`src/rtl/mem2_stage_pkg.sv`:
```
// Shared types and helpers for the memory-stage-2 datapath: access sizes,
// the latched control entry and the alignment check.
package mem2_stage_pkg;

  localparam int CACHE_WIDTHE = 6;
  localparam int REG_IDX_W    = 5;
  localparam int DW           = 2 ** CACHE_WIDTHE;
  localparam int AW           = CACHE_WIDTHE - 3;

  typedef enum logic [1:0] {
    MEM_B = 2'd0,
    MEM_H = 2'd1,
    MEM_W = 2'd2,
    MEM_D = 2'd3
  } mem_size_e;

  typedef struct packed {
    logic                 load;
    logic                 regwr;
    logic [REG_IDX_W-1:0] rdidx;
    logic [AW-1:0]        addrlow;
    mem_size_e            size;
    logic                 uns;
  } mem2_ctrl_t;

  function automatic logic is_misaligned(input mem_size_e size, input logic [AW-1:0] addrlow);
    logic mis;
    case (size)
      MEM_B:   mis = 1'b0;
      MEM_H:   mis = addrlow[0];
      MEM_W:   mis = |addrlow[1:0];
      MEM_D:   mis = |addrlow;
      default: mis = 1'b0;
    endcase
    return mis;
  endfunction

endpackage

```
`src/rtl/mem2_stage_align_bytes_sel.sv`:
```
// Combinational byte-lane select and sign/zero extension of a load result.
module align_bytes_sel
  import mem2_stage_pkg::*;
#(
  parameter int CACHE_WIDTHE_P = CACHE_WIDTHE
) (
  input  logic [(2**CACHE_WIDTHE_P)-1:0] data,
  input  logic [CACHE_WIDTHE_P-4:0]      addrlow,
  input  mem_size_e                      size,
  input  logic                           uns,
  output logic [(2**CACHE_WIDTHE_P)-1:0] result
);

  localparam int W = 2 ** CACHE_WIDTHE_P;

  logic [W-1:0] shifted_s;

  // Move the addressed lane down to bit 0, then extend per access size.
  always_comb begin
    shifted_s = data >> {addrlow, 3'b000};
    result    = shifted_s;
    case (size)
      MEM_B:   result = uns ? {{(W-8){1'b0}},  shifted_s[7:0]}
                            : {{(W-8){shifted_s[7]}},   shifted_s[7:0]};
      MEM_H:   result = uns ? {{(W-16){1'b0}}, shifted_s[15:0]}
                            : {{(W-16){shifted_s[15]}}, shifted_s[15:0]};
      MEM_W:   result = uns ? {{(W-32){1'b0}}, shifted_s[31:0]}
                            : {{(W-32){shifted_s[31]}}, shifted_s[31:0]};
      MEM_D:   result = shifted_s;
      default: result = shifted_s;
    endcase
  end

endmodule

```
`src/rtl/mem2_stage.sv`:
```
// Memory stage 2: consumes SRAM read data, aligns loads, and presents a
// registered writeback entry; a one-entry skid keeps SRAM data across stalls.
module mem2_stage
  import mem2_stage_pkg::*;
#(
  parameter int CACHE_WIDTHE = mem2_stage_pkg::CACHE_WIDTHE,
  parameter int REG_IDX_W    = mem2_stage_pkg::REG_IDX_W
) (
  input  logic                         clk,
  input  logic                         rst_n,
  input  logic                         iValid,
  output logic                         oReady,
  input  logic                         iLoad,
  input  logic                         iRegWr,
  input  logic [REG_IDX_W-1:0]         iRdIdx,
  input  logic [CACHE_WIDTHE-4:0]      iAddrLow,
  input  logic [1:0]                   iSize,
  input  logic                         iUnsigned,
  input  logic [(2**CACHE_WIDTHE)-1:0] iAluRes,
  input  logic [(2**CACHE_WIDTHE)-1:0] iSramRdData,
  input  logic                         iFlush,
  output logic                         oValid,
  input  logic                         iReady,
  output logic                         oRegWr,
  output logic [REG_IDX_W-1:0]         oRdIdx,
  output logic [(2**CACHE_WIDTHE)-1:0] oWbData,
  output logic                         oMisalign
);

  localparam int W = 2 ** CACHE_WIDTHE;

  mem2_ctrl_t           pend_ctrl_r;
  logic                 pend_valid_r;
  logic [W-1:0]         pend_alu_r;
  logic                 skid_valid_r;
  logic [W-1:0]         skid_data_r;
  logic                 out_valid_r;
  logic                 out_regwr_r;
  logic [REG_IDX_W-1:0] out_rdidx_r;
  logic [W-1:0]         out_data_r;
  logic                 out_mis_r;

  logic                 accept_s;
  logic                 out_load_s;
  logic [W-1:0]         src_data_s;
  logic [W-1:0]         aligned_s;
  logic                 mis_s;
  logic [W-1:0]         wb_data_s;
  logic                 wb_regwr_s;

  assign oReady     = !pend_valid_r || !out_valid_r || iReady;
  assign accept_s   = iValid && oReady && !iFlush;
  assign out_load_s = pend_valid_r && (!out_valid_r || iReady);

  assign oValid    = out_valid_r;
  assign oRegWr    = out_regwr_r;
  assign oRdIdx    = out_rdidx_r;
  assign oWbData   = out_data_r;
  assign oMisalign = out_mis_r;

  align_bytes_sel #(.CACHE_WIDTHE_P(CACHE_WIDTHE)) u_align (
    .data    (src_data_s),
    .addrlow (pend_ctrl_r.addrlow),
    .size    (pend_ctrl_r.size),
    .uns     (pend_ctrl_r.uns),
    .result  (aligned_s)
  );

  // Pick the data source for the pend entry and form the writeback value.
  always_comb begin
    src_data_s = pend_alu_r;
    mis_s      = 1'b0;
    wb_data_s  = pend_alu_r;
    wb_regwr_s = pend_ctrl_r.regwr;
    if (skid_valid_r) begin
      src_data_s = skid_data_r;
    end else if (pend_ctrl_r.load) begin
      src_data_s = iSramRdData;
    end else begin
      src_data_s = pend_alu_r;
    end
    if (pend_ctrl_r.load) begin
      mis_s      = is_misaligned(pend_ctrl_r.size, pend_ctrl_r.addrlow);
      wb_data_s  = mis_s ? {W{1'b0}} : aligned_s;
      wb_regwr_s = pend_ctrl_r.regwr && !mis_s;
    end else begin
      wb_data_s  = src_data_s;
      wb_regwr_s = pend_ctrl_r.regwr;
    end
  end

  // Pend entry: control fields and ALU result of the op accepted last cycle.
  always_ff @(posedge clk or negedge rst_n) begin
    if (!rst_n) begin
      pend_valid_r <= 1'b0;
      pend_ctrl_r  <= '0;
      pend_alu_r   <= {W{1'b0}};
    end else if (iFlush) begin
      pend_valid_r <= 1'b0;
    end else if (accept_s) begin
      pend_valid_r        <= 1'b1;
      pend_ctrl_r.load    <= iLoad;
      pend_ctrl_r.regwr   <= iRegWr;
      pend_ctrl_r.rdidx   <= iRdIdx;
      pend_ctrl_r.addrlow <= iAddrLow;
      pend_ctrl_r.size    <= mem_size_e'(iSize);
      pend_ctrl_r.uns     <= iUnsigned;
      pend_alu_r          <= iAluRes;
    end else if (out_load_s) begin
      pend_valid_r <= 1'b0;
    end
  end

  // Skid: SRAM dout is only valid for one cycle, so hold it while stalled.
  always_ff @(posedge clk or negedge rst_n) begin
    if (!rst_n) begin
      skid_valid_r <= 1'b0;
      skid_data_r  <= {W{1'b0}};
    end else if (iFlush || out_load_s) begin
      skid_valid_r <= 1'b0;
    end else if (pend_valid_r && pend_ctrl_r.load && !skid_valid_r) begin
      skid_valid_r <= 1'b1;
      skid_data_r  <= iSramRdData;
    end
  end

  // Writeback output register and its valid/ready handshake.
  always_ff @(posedge clk or negedge rst_n) begin
    if (!rst_n) begin
      out_valid_r <= 1'b0;
      out_regwr_r <= 1'b0;
      out_rdidx_r <= {REG_IDX_W{1'b0}};
      out_data_r  <= {W{1'b0}};
      out_mis_r   <= 1'b0;
    end else if (iFlush) begin
      out_valid_r <= 1'b0;
    end else if (out_load_s) begin
      out_valid_r <= 1'b1;
      out_regwr_r <= wb_regwr_s;
      out_rdidx_r <= pend_ctrl_r.rdidx;
      out_data_r  <= wb_data_s;
      out_mis_r   <= mis_s;
    end else if (iReady) begin
      out_valid_r <= 1'b0;
    end
  end

endmodule

```
`config.mk`:
```
export PLATFORM = asap7
export DESIGN_NAME = mem2_stage
export DESIGN_NICKNAME = d
export VERILOG_FILES = /design/src/rtl/mem2_stage_pkg.sv /design/src/rtl/mem2_stage_align_bytes_sel.sv /design/src/rtl/mem2_stage.sv
export SDC_FILE = /design/constraint.sdc
export NUM_CORES = 1
export LEC_CHECK = 0
export ABC_AREA = 1
export BUFFER_PORTS_ARGS = -buffer_cell BUFx2_ASAP7_75t_R
export CAP_MARGIN = 20
export CORE_ASPECT_RATIO = 2
export CORE_MARGIN = 0.5
export CORE_UTILIZATION = 40
export CORNER = TC
export CTS_CLUSTER_DIAMETER = 20
export DETAILED_ROUTE_END_ITERATION = 10
export GPL_TIMING_DRIVEN = 0
export PLACE_DENSITY_LB_ADDON = 0.3
export SYNTH_ARGS = -nofsm -noshare
export SYNTH_HDL_FRONTEND = slang
export SYNTH_SLANG_ARGS = --single-unit
```
`constraint.sdc`:
```
# times in ps, capacitances in fF
create_clock -name clk -period 820 [get_ports clk]
set_input_delay 164 -clock clk [delete_from_list [all_inputs] [get_ports clk]]
set_output_delay 164 -clock clk [all_outputs]
set_load 2 [all_outputs]
```
Word level (Yosys, flattened, before mapping)
Index checks and enable logic that the tools add are counted.
{ "word_totals": {"register_bits": 215, "inputBits": 146, "elab_cells": 65, "output_inout_bits": 73} }
{ "op_classes": {"n_reduce_logical": 24, "muxes": 20, "n_bitwise": 2, "eq_ne": 3, "shift": 1} }
{ "op_table": {"columns": ["op", "count"], "rows": [
  ["two-way mux 64 bit", 7],
  ["one-hot mux 64 bit (4 select lines)", 1],
  [">> shifter 64 x 6 -> 64 bit", 1],
  ["two-way mux 1 bit", 11],
  ["logical AND 1 bit", 6],
  ["AND reduction 2 bit", 3],
  ["nonzero test 3 bit", 2],
  ["zero test 1 bit", 5],
  ["equality test 2 bit (second input constant)", 2],
  ["logical OR 1 bit", 4],
  ["one-hot mux 1 bit (4 select lines)", 1],
  ["OR reduction 3 bit", 1],
  ["equality test 2 x 1 -> 1 bit (second input constant)", 1],
  ["zero test 2 bit", 1],
  ["inverter 1 bit", 2],
  ["nonzero test 2 bit", 1],
  ["OR reduction 2 bit", 1]
]} }

Logic depth before layout (Yosys ltp)
Gate-level depths: netlist (run 1).
{ "depth": {"word_depth": 7, "depth_mapped": 14, "depth_no_buf": 10} }

Cells and area by module
A second synthesis (run 1) with hierarchy kept.
{ "unflattened": {"cells_unflattened": 2155, "hier_area_um2": 252.686} }
{ "by_module_without_submodules": {"columns": ["mod", "seq_area_each_um2", "instances", "cells_each", "area_each_um2"], "rows": [
  ["mem2_stage", 81.502, 1, 1648, 202.123],
  ["align_bytes_sel", 0.000, 1, 507, 50.563]
]} }

Worst setup path after synthesis (run 1)
No wires, ideal clock.
{ "synth_timing": {"path_kind": "input port to flip-flop", "from": "input port iSramRdData[63]", "to": "register out_data_r[43], in the netlist oWbData[43]", "setup_ps": 24.0, "required_time_ps": 796.0, "slack_ps": 435.2, "path_buffers": 2, "arrival_time_ps": 360.9, "cell_stages": 11, "cell_sequence": "AND2x2 > OAI21x1 > NOR2x1 > OAI21x1 > AOI21x1 > OAI21x1 > NAND2x2 > BUFx12f > BUFx12f > OAI21x1 > AOI21x1"} }
{ "synth_via": {"elab_chain_cells": 7, "word_cells_on_any_way": 9, "cone_classes": "1 x shift; 8 x mux"} }
{ "synth_lines": {"columns": ["element", "line_no", "rtl"], "rows": [
  ["from (decl)", "mem2_stage.sv:20", "input logic [(2**CACHE_WIDTHE)-1:0] iSramRdData,"],
  ["two-way mux 64 bit *", "mem2_stage.sv:77", "end else if (pend_ctrl_r.load) begin"],
  ["two-way mux 64 bit *", "mem2_stage.sv:75", "if (skid_valid_r) begin"],
  [">> shifter 64 x 6 -> 64 bit *", "mem2_stage_align_bytes_sel.sv:20", "shifted_s = data >> {addrlow, 3'b000};"],
  ["two-way mux 64 bit, on equally long branches", "mem2_stage_align_bytes_sel.sv:27, mem2_stage_align_bytes_sel.sv:23, mem2_stage_align_bytes_sel.sv:25", null],
  ["one-hot mux 64 bit (4 select lines) *", "mem2_stage_align_bytes_sel.sv:22", "case (size)"],
  ["two-way mux 64 bit *", "mem2_stage.sv:84", "wb_data_s = mis_s ? {W{1'b0}} : aligned_s;"],
  ["two-way mux 64 bit *", "mem2_stage.sv:82", "if (pend_ctrl_r.load) begin"],
  ["to (signal assigned)", "mem2_stage.sv:133", "out_data_r <= {W{1'b0}};"],
  ["to (signal assigned)", "mem2_stage.sv:141", "out_data_r <= wb_data_s;"],
  ["to (decl)", "mem2_stage.sv:40", "logic [W-1:0] out_data_r;"]
]} }
Every way passes the cells marked *; elsewhere a longest branch is shown, timed or not.
A chain may end at the register's enable or synchronous reset.

Final worst setup path (run 1)
{ "layout_timing": {"from": "register pend_ctrl_r[12] (netlist bit)", "to": "register out_data_r[25], in the netlist oWbData[25]"} }
{ "layout_via": {"elab_chain_cells": 7, "word_cells_on_any_way": 9, "cone_classes": "1 x shift; 8 x mux"} }
{ "layout_lines": {"columns": ["element", "line_no", "rtl"], "rows": [
  ["from (decl)", "mem2_stage.sv:32", "mem2_ctrl_t pend_ctrl_r;"],
  ["two-way mux 64 bit", "mem2_stage.sv:77", null],
  ["two-way mux 64 bit", "mem2_stage.sv:75", null],
  [">> shifter 64 x 6 -> 64 bit", "mem2_stage_align_bytes_sel.sv:20", null],
  ["two-way mux 64 bit, on equally long branches", "mem2_stage_align_bytes_sel.sv:27, mem2_stage_align_bytes_sel.sv:23, mem2_stage_align_bytes_sel.sv:25", null],
  ["one-hot mux 64 bit (4 select lines)", "mem2_stage_align_bytes_sel.sv:22", null],
  ["two-way mux 64 bit", "mem2_stage.sv:84", null],
  ["two-way mux 64 bit *", "mem2_stage.sv:82", null]
]} }
Marked as above.

==> reports/metrics.yaml, run 1 <==
outcome:
  status: "finished, final reports clean"
hold_path:
  min_to: "oRegWr"
  timing.hold.worst.class: "register to register"
  min-delay-start: "pend_ctrl_r[11]"
  whs_path_depth: 1
power:
  ratio_of_total_power_to_cell_area_nw_per_um2: 4280
  power_mw: 1.09
  worst_vdd_rail_ir_drop_uv: 2270
  total_leakage_power_nw: 175
place:
  io_buffers: 218
  placed_cell_area_sq_um: 251
  pre_cts_slack_ps: 374
  hpwlAfterDp_um: 5680
  globalplace.congestion: 0.662
  post-place-cells: 2345
floorplanning:
  die_h_um: 33.9
  rows: 121
  floorplan.initialDensity_pct: 40.5
  core_area_sq_um: 536
  fp.dieW_um: 17.5
  die-area_sq_um: 593
  boundaryPins: 219
global_route:
  vias_in_the_first_global_route: 16184
  grtUsageTotal_pct: 13.6
  grt_start_max_net_pins: 72
  grt_pass1_wl_um: 9750
  global_route.overflow_total: 0
clocking:
  clock_latency_ps: 84
  htree_levels: 1
  postCtsHoldBufs: 0
  clk_pin_slew_worst_paths_ps: 20
  max-clock-path-buffers: 3
  cts.root.buffer_cell: "BUFx8_ASAP7_75t_R"
  ctsResizeCount: 0
  cts_post_setup_buffers_inserted: 0
  numCtsBuffers: 12
  cts_tree: "built"
  clkSinkCount: 215
setup_path:
  worst_r2r_startpoint: "pend_ctrl_r[12]"
  r2r.worst_path.cells: 9
  worst_setup_path_start_kind: "register"
  cp_data_arrival_time_ps: 488
  timing.critical_path.fanout_max: 10
  r2r-end: "oWbData[25]"
  crit_required_ps: 881
  rrSetupSlack_ps: 393
  criticalPathCategory: "register to register"
  worst_setup_ep_type: "register"
timing:
  slew_headroom_pct: 55.7
  final.min_clock_period_ps: 427
  fin_worst_hold_slack_ps: 54.1
  finClkSkew_ps: 7.29
  achievable-frequency_ghz: 2.34
  rsz0062_at_grt: "false"
  drv_slew: 0
  setup_viol: 0
  tightestPinTransition_ps: 142
  setup_tns_ps: 0
  final_critical_path_setup_slack_ps: 393
  finalHoldViolations: 0
  final_period_utilization_pct: 52.1
drt:
  drt_first_iter_violations: 272
  detail_route.wirelength_um: 6720
  detailroute.via_count: 17298
  final_antenna_net_count: 0
  post-route-drc-count: 0
  wl_per_cell_um: 2.84
  detail_route.first_pass.iterations: 4
  viasPerCell: 7.31
synth:
  synth_top_area_share_pct: 37.5
  netlist_top_cells_area: "DFFASRHQNx1_ASAP7_75t_R (38%), AOI21x1_ASAP7_75t_R (11%), OAI21x1_ASAP7_75t_R (10%)"
  synth.top_cells.by_count: "NOR2x1_ASAP7_75t_R (251), DFFASRHQNx1_ASAP7_75t_R (215), AOI21x1_ASAP7_75t_R (196)"
  postSynthRegisterBits: 215
  netlist_cell_types: 28
  syn_avg_cell_area_sq_um: 0.130
  yosysWarnings: 1
  synth_flop_cell: "DFFASRHQNx1_ASAP7_75t_R"
  postSynthCellCount: 1668
  synth_area_sq_um: 217
  synth.yosys.seq_area_share_pct: 37.5
  postSynth.asyncResetShare_pct: 100
  synthMostInstantiatedCell: "NOR2x1_ASAP7_75t_R"
  synthDominantAreaCellType: "DFFASRHQNx1_ASAP7_75t_R"
cells_and_area:
  final_layout_size_suffix_gt1_share_pct: 22.3
  growth_of_design_area_from_synthesis_to_finish_pct: 17.6
  final_nets: 2263
  finish.utilization_pct: 47.6
  final_cell_area_sq_um: 255
  layout.cells.non_filler: 2365
  n_diodes: 0
flow_run:
  drv_cap: 0
==> report_power, final <==
group	total [mW]	internal, mW	switching (mW)
combinational	0.504	0.183	0.320
sequential	0.369	0.335	0.0332
clock	0.220	0.110	0.110
total	1.09	0.629	0.464
==> worst max-delay path, cell delays in order (launching register included) <==
cell	delay (ps)
DFFASRHQNx1_ASAP7_75t_R	81
INVx2_ASAP7_75t_R	22
BUFx3_ASAP7_75t_R	33
BUFx2_ASAP7_75t_R	47
BUFx2_ASAP7_75t_R	49
AND2x2_ASAP7_75t_R	33
BUFx3_ASAP7_75t_R	40
BUFx3_ASAP7_75t_R	45
OAI21x1_ASAP7_75t_R	26
AOI21x1_ASAP7_75t_R	15
==> flip-flops by register name (all words and copies together), names as in the netlist <==
| name | cells |
|---|---|
| oValid | 1 |
| oRegWr | 1 |
| skid_valid_r | 1 |
| oWbData | 64 |
| oMisalign | 1 |
| pend_valid_r | 1 |
| oRdIdx | 5 |
| skid_data_r | 64 |
| pend_alu_r | 64 |
| pend_ctrl_r | 13 |
==> how the worst max path moves through the flow <==
stage / from / to / slack [ps] / cells past startpoint
floorplan: iSramRdData[63] / oWbData[43] / 435 / 11
global placement: rst_n / oWbData[62] / 245 / 1
detailed placement: iReady / oWbData[8] / 374 / 8
CTS: pend_ctrl_r[12] / oWbData[24] / 400 / 9
global route: pend_ctrl_r[12] / oWbData[27] / 385 / 9
finish: pend_ctrl_r[12] / oWbData[25] / 393 / 9
==> area by class of cell <==
class	count	area (sq um)
clock buffers	15	4.14
clock inverters	5	0.467
inverters	133	5.90
plain buffers	138	11.5
multi-input cells	1181	118
well taps	242	7.06
fillers	2868	281
tie cells	215	9.40
repair buffers	221	17.3
flip-flops and latches	215	81.5
==> placed cells by master (no fill, tap or decap), types with 2 or more instances in the layout <==
master,netlist,final
BUFx2_ASAP7_75t_R,109,326
BUFx12f_ASAP7_75t_R,4,4
TIEHIx1_ASAP7_75t_R,1,215
NAND2x2_ASAP7_75t_R,4,4
AOI22x1_ASAP7_75t_R,19,19
INVx4_ASAP7_75t_R,0,2
BUFx16f_ASAP7_75t_R,0,10
BUFx24_ASAP7_75t_R,0,3
NOR3x1_ASAP7_75t_R,3,3
BUFx8_ASAP7_75t_R,2,5
NAND2x1_ASAP7_75t_R,165,165
AOI21x1_ASAP7_75t_R,196,196
AND3x1_ASAP7_75t_R,40,40
BUFx3_ASAP7_75t_R,20,20
INVx1_ASAP7_75t_R,130,130
OA21x2_ASAP7_75t_R,63,63
NOR2x1_ASAP7_75t_R,251,251
BUFx10_ASAP7_75t_R,0,2
AO21x1_ASAP7_75t_R,191,191
INVx5_ASAP7_75t_R,1,2
AND2x2_ASAP7_75t_R,24,24
DFFASRHQNx1_ASAP7_75t_R,215,215
INVx2_ASAP7_75t_R,2,2
OAI21x1_ASAP7_75t_R,193,193
OR3x1_ASAP7_75t_R,14,14
OAI22x1_ASAP7_75t_R,14,14
BUFx6f_ASAP7_75t_R,1,2
AO22x1_ASAP7_75t_R,2,2
==> routing by layer <==
metal | global-route usage, % | routed length [um] | vias to the layer above
M7 | 0.225 | 23 | -
M4 | 1.78 | 514 | 287
M6 | 0.0435 | 2 | 6
M1 | - | - | 6193
M5 | 7.40 | 572 | 6
M2 | 25.8 | 1970 | 9606
M3 | 30.7 | 3640 | 1200
==> cells by family (layout without fill, tap and decap cells) <==
logic type	after synthesis	after routing	share of synthesized area, %
AO/OA/AOI/OAI	679	679	34.0
buffers and inverters	271	512	8.00
flip-flops	215	215	37.5
other	1	215	0.0202
AND/OR/NAND/NOR	502	502	20.4
(Power assumes the default switching activity.)
==> run 2: changes to the inputs <==
==> constraint.sdc (replaced) <==
# times in ps, capacitances in fF
create_clock -name clk -period 400 [get_ports clk]
set_input_delay 80 -clock clk [delete_from_list [all_inputs] [get_ports clk]]
set_output_delay 80 -clock clk [all_outputs]
set_load 2 [all_outputs]
==> run 2 against run 1 <==
Against the previous run:
- clock skew increased by 0.18 ps
- sequential cell count unchanged
- critical path depth increased by 3
- via count decreased by 0.23%
- worst setup slack got worse by 390 ps
- clock power increased by 110%
- combinational power increased by 100%
==> reports/metrics.yaml, run 2 (synthesis results as in run 1) <==
power:
  ratio_of_total_power_to_cell_area_nw_per_um2: 8770  # was 4280 nW/um^2
  total_leakage_power_nw: 176  # was 175 nW
  power_mw: 2.24  # was 1.09 mW
  worst_vdd_rail_ir_drop_uv: 4650  # was 2270 uV
drt:
  detailroute.via_count: 17258  # was 17298
  final_antenna_net_count: 0  # unchanged
  drt_first_iter_violations: 229  # was 272
  post-route-drc-count: 0  # unchanged
  detail_route.first_pass.iterations: 4  # unchanged
  viasPerCell: 7.29  # was 7.31
  detail_route.wirelength_um: 6720  # about the same
  wl_per_cell_um: 2.84  # about the same
clocking:
  max-clock-path-buffers: 3  # unchanged
  htree_levels: 1  # unchanged
  clock_latency_ps: 84  # about the same
  cts_tree: "built"  # unchanged
  clk_pin_slew_worst_paths_ps: 21  # was 20 ps
  cts.root.buffer_cell: "BUFx8_ASAP7_75t_R"  # unchanged
  clkSinkCount: 215  # unchanged
  numCtsBuffers: 12  # unchanged
floorplanning:
  floorplan.initialDensity_pct: 40.5  # unchanged
  fp.dieW_um: 17.5  # unchanged
  core_area_sq_um: 536  # unchanged
  die_h_um: 33.9  # unchanged
  boundaryPins: 219  # unchanged
  rows: 121  # unchanged
  die-area_sq_um: 593  # unchanged
timing:
  achievable-frequency_ghz: 2.53  # was 2.34 GHz
  setup_tns_ps: 0  # unchanged
  finClkSkew_ps: 7.46  # was 7.29 ps
  rsz0062_at_grt: "false"  # unchanged
  final.min_clock_period_ps: 395  # was 427 ps
  tightestPinTransition_ps: 143  # was 142 ps
  final_period_utilization_pct: 98.8  # was 52.1%
  setup_viol: 0  # unchanged
  finalHoldViolations: 0  # unchanged
  slew_headroom_pct: 55.4  # was 55.7%
  drv_slew: 0  # unchanged
  final_critical_path_setup_slack_ps: 4.79  # was 393 ps
  fin_worst_hold_slack_ps: 2.64  # was 54.1 ps
cells_and_area:
  layout.cells.non_filler: 2366  # was 2365
  final_cell_area_sq_um: 255  # about the same
  final_layout_size_suffix_gt1_share_pct: 22.3  # about the same
  layout_commonest_cell: "BUFx2_ASAP7_75t_R"  # unchanged
  n_diodes: 0  # unchanged
  fillers: 2870  # was 2868
  register_area_sq_um: 81.5  # unchanged
  growth_of_design_area_from_synthesis_to_finish_pct: 17.7  # was 17.6%
  multi_input_area_sq_um: 118  # unchanged
  finish.utilization_pct: 47.6  # about the same
  final_nets: 2264  # was 2263
  most_frequent_cells_in_the_layout: "BUFx2_ASAP7_75t_R (325), NOR2x1_ASAP7_75t_R (251), DFFASRHQNx1_ASAP7_75t_R (215), TIEHIx1_ASAP7_75t_R (215), AOI21x1_ASAP7_75t_R (196)"  # was BUFx2_ASAP7_75t_R (326), NOR2x1_ASAP7_75t_R (251), DFFASRHQNx1_ASAP7_75t_R (215), TIEHIx1_ASAP7_75t_R (215), AOI21x1_ASAP7_75t_R (196)
setup_path:
  worstPathCellList: "BUFx6f > INVx5 > BUFx12f > BUFx3 > BUFx4f > AOI22x1 > NAND2x1 > NOR2x1 > OAI21x1 > AOI21x1 > OAI21x1 > AOI21x1"  # was INVx2 > BUFx3 > BUFx2 > BUFx2 > AND2x2 > BUFx3 > BUFx3 > OAI21x1 > AOI21x1
  worst_setup_path_start_kind: "register"  # unchanged
  criticalPathCategory: "register to register"  # unchanged
  cp_data_arrival_time_ps: 457  # was 488 ps
  cpMaxStageDelayCell: "DFFASRHQNx1_ASAP7_75t_R"  # unchanged
  slowest_delay_ps: 60  # was 81 ps
  worst_r2r_startpoint: "skid_valid_r"  # was pend_ctrl_r[12]
  timing.critical_path.fanout_max: 10  # unchanged
  worst_setup_ep_type: "register"  # unchanged
  crit_required_ps: 462  # was 881 ps
  critical_path_origin: "skid_valid_r"  # was pend_ctrl_r[12]
place:
  placed_cell_area_sq_um: 251  # unchanged
  io_buffers: 218  # unchanged
  hpwlAfterDp_um: 5680  # unchanged
  post-place-cells: 2345  # unchanged
  globalplace.congestion: 0.662  # unchanged
  pre_cts_slack_ps: -21.2  # was 374 ps
flow_run:
  drv_cap: 0  # unchanged
global_route:
  grt_pass1_wl_um: 9740  # was 9750 um
  vias_in_the_first_global_route: 16198  # was 16184
  grt_start_max_net_pins: 72  # unchanged
  global_route.overflow_total: 0  # unchanged
  grtUsageTotal_pct: 13.6  # about the same
outcome:
  status: "finished, final reports clean"  # unchanged
hold_path:
  timing.hold.worst.class: "primary input to async pin"  # was register to register
-- run 2: cell types whose count changed in the layout (fill, tap and decap cells not counted), sizes merged --
cell	before	now
BUF	374	375
-- run 2: worst paths after layout --
kind	end	slack, ps	depth (start not counted)
min in group clk	pend_alu_r[40]	14	2
min reg2reg	oRegWr	53	1
min	pend_alu_r[27]	3	2
max	oWbData[24]	5	12
max in group asynchronous	oWbData[60]	198	5
max reg2reg	oWbData[24]	5	12
-- run 2: area by class of cell --
| class | instances | share of cell area, % |
|---|---|---|
| multi-input combinational | 1181 | 46.2 |
| clock inverter | 5 | 0.183 |
| tie | 215 | 3.68 |
| buffer | 136 | 4.44 |
| timing repair buffer | 224 | 6.86 |
| tap | 242 | 2.76 |
| sequential | 215 | 31.9 |
| inverter | 133 | 2.31 |
| clock buffer | 15 | 1.62 |
-- run 2: critical path: cells and delay by family (launching register included) --
family | cells | cell delay, ps
buffers and inverters | 5 | 134
and+or+nand+nor | 2 | 51
AOI/OAI and AO/OA | 5 | 113
DFF | 1 | 60
-- run 2: per-layer routing --
metal | routed length [um] | vias to the layer above | track usage (%)
M7 | 23 | - | 0.225
M1 | - | 6195 | -
M6 | 2 | 6 | 0.0435
M3 | 3620 | 1192 | 30.6
M5 | 577 | 6 | 7.48
M4 | 521 | 300 | 1.79
M2 | 1970 | 9559 | 25.8
-- run 2: report_power, final --
group          leakage (nW)  total, mW  internal (mW)  switching, mW
clock network          7.01      0.452          0.226          0.227
registers              37.7      0.755          0.688         0.0676
logic                   131       1.03          0.377          0.657
-- run 2: what timing repair did --
item,in CTS,in global routing
gates cloned,0,0
endpoints found under the setup margin,33,7
gates resized for setup,0,1
setup buffers,1,1
pin swaps,0,1
hold buffers,1,0
endpoints found under the hold margin,17,0
==> run 3: changes to the inputs <==
--- a/config.mk
+++ b/config.mk
@@ -6,14 +6,14 @@
 export NUM_CORES = 1
 export LEC_CHECK = 0
 export ABC_AREA = 1
-export BUFFER_PORTS_ARGS = -buffer_cell BUFx2_ASAP7_75t_R
 export CAP_MARGIN = 20
 export CORE_ASPECT_RATIO = 2
 export CORE_MARGIN = 0.5
-export CORE_UTILIZATION = 40
+export CORE_UTILIZATION = 44
 export CORNER = TC
 export CTS_CLUSTER_DIAMETER = 20
 export DETAILED_ROUTE_END_ITERATION = 10
+export DONT_BUFFER_PORTS = 1
 export GPL_TIMING_DRIVEN = 0
 export PLACE_DENSITY_LB_ADDON = 0.3
 export SYNTH_ARGS = -nofsm -noshare
==> run 3 against run 2 <==
Against the previous run:
- register-to-register slack better by 5 ps
- final area is 3.5% lower
- highest routed layer is now M5
- critical path depth is 1 higher
- via count is 3.2% lower
- fmax is 1.3% higher
- clock skew is 0.94 ps higher
- largest power group unchanged
- the flow now finishes with violations (hold timing)
- core utilization is 2.6 points higher
- routed wire length is 6.7% lower
- non-clock buffer count is 113 lower
- global-route usage is 0.24 points higher
- sequential power hardly changed
- sequential share of layout area is 1.2 points higher
==> reports/metrics.yaml, run 3 (synthesis results as in run 1) <==
outcome:
  status: "complete, but fails checks"  # was finished, final reports clean
  violations: "hold timing"
setup_path:
  worst_setup_ep_type: "register"  # unchanged
  worst_r2r_startpoint: "pend_ctrl_r[12]"  # was skid_valid_r
  r2r.worst_path.cells: 13  # was 12
  criticalPathCategory: "register to register"  # unchanged
  worst_setup_path_start_kind: "register"  # unchanged
  cp_data_arrival_time_ps: 454  # was 457 ps
  crit_path_frequent_cell: "OAI21x1_ASAP7_75t_R"
  cpMaxStageDelayCell: "DFFASRHQNx1_ASAP7_75t_R"  # unchanged
  timing.critical_path.buf_inv: 4  # was 5
  worstPathCellList: "INVx2 > BUFx4f > AND2x2 > OAI21x1 > NOR2x1 > OAI21x1 > AOI21x1 > OAI21x1 > NAND2x2 > BUFx12f > BUFx12f > OAI21x1 > AOI21x1"  # was BUFx6f > INVx5 > BUFx12f > BUFx3 > BUFx4f > AOI22x1 > NAND2x1 > NOR2x1 > OAI21x1 > AOI21x1 > OAI21x1 > AOI21x1
  crit_required_ps: 463  # was 462 ps
  r2r-end: "oWbData[55]"  # was oWbData[24]
  slowest_delay_ps: 72  # was 60 ps
  critical_path.top_delay_family: "compound AO/OA/AOI/OAI gates"  # was buffers and inverters
  rrSetupSlack_ps: 10  # was 5 ps
  timing.critical_path.fanout_max: 10  # unchanged
place:
  io_buffers: 0  # was 218
  pre_cts_slack_ps: 10.2  # was -21.2 ps
  placed_cell_area_sq_um: 233  # was 251 sq um
  hpwlAfterDp_um: 4970  # was 5680 um
  globalplace.congestion: 0.668  # was 0.662
global_route:
  grt_start_max_net_pins: 133  # was 72
  global_route.overflow_total: 0  # unchanged
  grt_pass1_wl_um: 9060  # was 9740 um
  grtUsageTotal_pct: 13.8  # was 13.6%
  vias_in_the_first_global_route: 14782  # was 16198
hold_path:
  timing.hold.worst.class: "primary input to async pin"  # unchanged
cells_and_area:
  growth_of_design_area_from_synthesis_to_finish_pct: 13.6  # was 17.7%
  n_diodes: 0  # unchanged
  final_cell_area_sq_um: 247  # was 255 sq um
  most_frequent_cells_in_the_layout: "NOR2x1_ASAP7_75t_R (251), DFFASRHQNx1_ASAP7_75t_R (215), TIEHIx1_ASAP7_75t_R (215)"  # was BUFx2_ASAP7_75t_R (325), NOR2x1_ASAP7_75t_R (251), DFFASRHQNx1_ASAP7_75t_R (215), TIEHIx1_ASAP7_75t_R (215), AOI21x1_ASAP7_75t_R (196)
  fillers: 2657  # was 2870
  layout_commonest_cell: "NOR2x1_ASAP7_75t_R"  # was BUFx2_ASAP7_75t_R
  final_layout_size_suffix_gt1_share_pct: 18.0  # was 22.3%
  final_nets: 2152  # was 2264
timing:
  fin_worst_hold_slack_ps: -1.12  # was 2.64 ps
  final_period_utilization_pct: 97.6  # was 98.8%
  drv_slew: 0  # unchanged
  finalHoldViolations: 2  # was 0
  tightestPinTransition_ps: 301  # was 143 ps
  setup_viol: 0  # unchanged
  finClkSkew_ps: 8.40  # was 7.46 ps
  final.min_clock_period_ps: 390  # was 395 ps
  achievable-frequency_ghz: 2.56  # was 2.53 GHz
  final_critical_path_setup_slack_ps: 9.76  # was 4.79 ps
  slew_headroom_pct: 6.04  # was 55.4%
  setup_tns_ps: 0  # unchanged
floorplanning:
  floorplan.initialDensity_pct: 44.3  # was 40.5%
  die-area_sq_um: 541  # was 593 sq um
  die_h_um: 32.4  # was 33.9 um
  core_area_sq_um: 490  # was 536 sq um
  rows: 116  # was 121
  fp.dieW_um: 16.7  # was 17.5 um
  boundaryPins: 219  # unchanged
clocking:
  cts_tree: "built"  # unchanged
  htree_levels: 1  # unchanged
  max-clock-path-buffers: 3  # unchanged
  clkSinkCount: 215  # unchanged
  clock_latency_ps: 85  # was 84 ps
  cts.root.buffer_cell: "BUFx8_ASAP7_75t_R"  # unchanged
  numCtsBuffers: 13  # was 12
  clk_pin_slew_worst_paths_ps: 19  # was 21 ps
drt:
  viasPerCell: 7.45  # was 7.29
  final_antenna_net_count: 0  # unchanged
  detailroute.via_count: 16709  # was 17258
  wl_per_cell_um: 2.80  # was 2.84 um
  post-route-drc-count: 0  # unchanged
  drt_first_iter_violations: 274  # was 229
  detail_route.wirelength_um: 6270  # was 6720 um
  detail_route.first_pass.iterations: 5  # was 4
power:
  total_leakage_power_nw: 167  # was 176 nW
  clkPwrFrac_pct: 21.4  # was 20.2%
  worst_vdd_rail_ir_drop_uv: 6140  # was 4650 uV
  switching_power_mw: 0.923  # was 0.951 mW
  power.combinational.fraction_pct: 43.6  # was 46.1%
  power_frac_seq_pct: 35.0  # was 33.7%
  p_sw_share_pct: 42.6  # was 42.4%
  ratio_of_total_power_to_cell_area_nw_per_um2: 8780  # was 8770 nW/um^2
  cellInternalPower_mw: 1.24  # was 1.29 mW
flow_run:
  drv_cap: 0  # unchanged
==> run 3: per-layer routing <==
layer / wire [um] / vias up / track usage [%] / share of wire [%]
M1: - / 5971 / - / -
M2: 2040 / 9308 / 29.5 / 32
M3: 3240 / 1262 / 29.9 / 52
M4: 755 / 168 / 4.59 / 12
M5: 239 / 0 / 3.35 / 3.8
M6: 0 / 0 / 0 / 0
M7: 0 / - / 0 / 0
==> run 3: timing repair <==
| item | CTS | global route |
|---|---|---|
| hold buffers | 96 | 11 |
| endpoints found under the setup margin | 0 | 46 |
| setup buffers | 0 | 1 |
| endpoints found under the hold margin | 226 | 11 |
==> run 3: worst register-to-register path: cells and delay by family, from the launching register on <==
family                 cells  stage delay (ps)
AO/OA/AOI/OAI              6              112
buffers and inverters      4              108
AND/OR/NAND/NOR            3               79
flip-flops                 1               72
==> run 3: through the flow <==
step	std cells	total power, mW	util, %
floorplan	1882	1.54	-
global placement	2114	1.67	47.5
detailed placement	2114	1.67	47.5
CTS	2231	2.16	50.0
global route	2244	2.23	50.3
finish	2244	2.16	50.3
==> run 3: worst max path at each step <==
stage	from	to	slack, ps	cells after the start
floorplan	pend_ctrl_r[12]	oWbData[5]	61	12
global placement	pend_ctrl_r[12]	oWbData[24]	10	9
detailed placement	pend_ctrl_r[12]	oWbData[5]	10	12
CTS	pend_ctrl_r[12]	oWbData[24]	8	9
global route	pend_ctrl_r[12]	oWbData[55]	-0.1	13
finish	pend_ctrl_r[12]	oWbData[55]	10	13
==> run 3: cell type report <==
type | count | area [sq um] | share of cell area (%)
Multi-Input combinational cell | 1181 | 118 | 47.9
Sequential cell | 215 | 81.5 | 33.1
Buffer | 138 | 11.5 | 4.67
Tie cell | 215 | 9.40 | 3.81
Timing Repair Buffer | 109 | 8.53 | 3.46
Tap cell | 232 | 6.77 | 2.74
Inverter | 133 | 5.90 | 2.40
Clock buffer | 17 | 4.26 | 1.73
Clock inverter | 4 | 0.510 | 0.207
==> run 3: power groups by stage <==
stage	Combinational (mW)	Sequential (mW)	Clock (mW)
CTS	0.934	0.758	0.465
detailed placement	0.902	0.771	0
global placement	0.897	0.770	0
floorplan	0.780	0.759	0
finish	0.945	0.757	0.463
global route	0.982	0.762	0.481
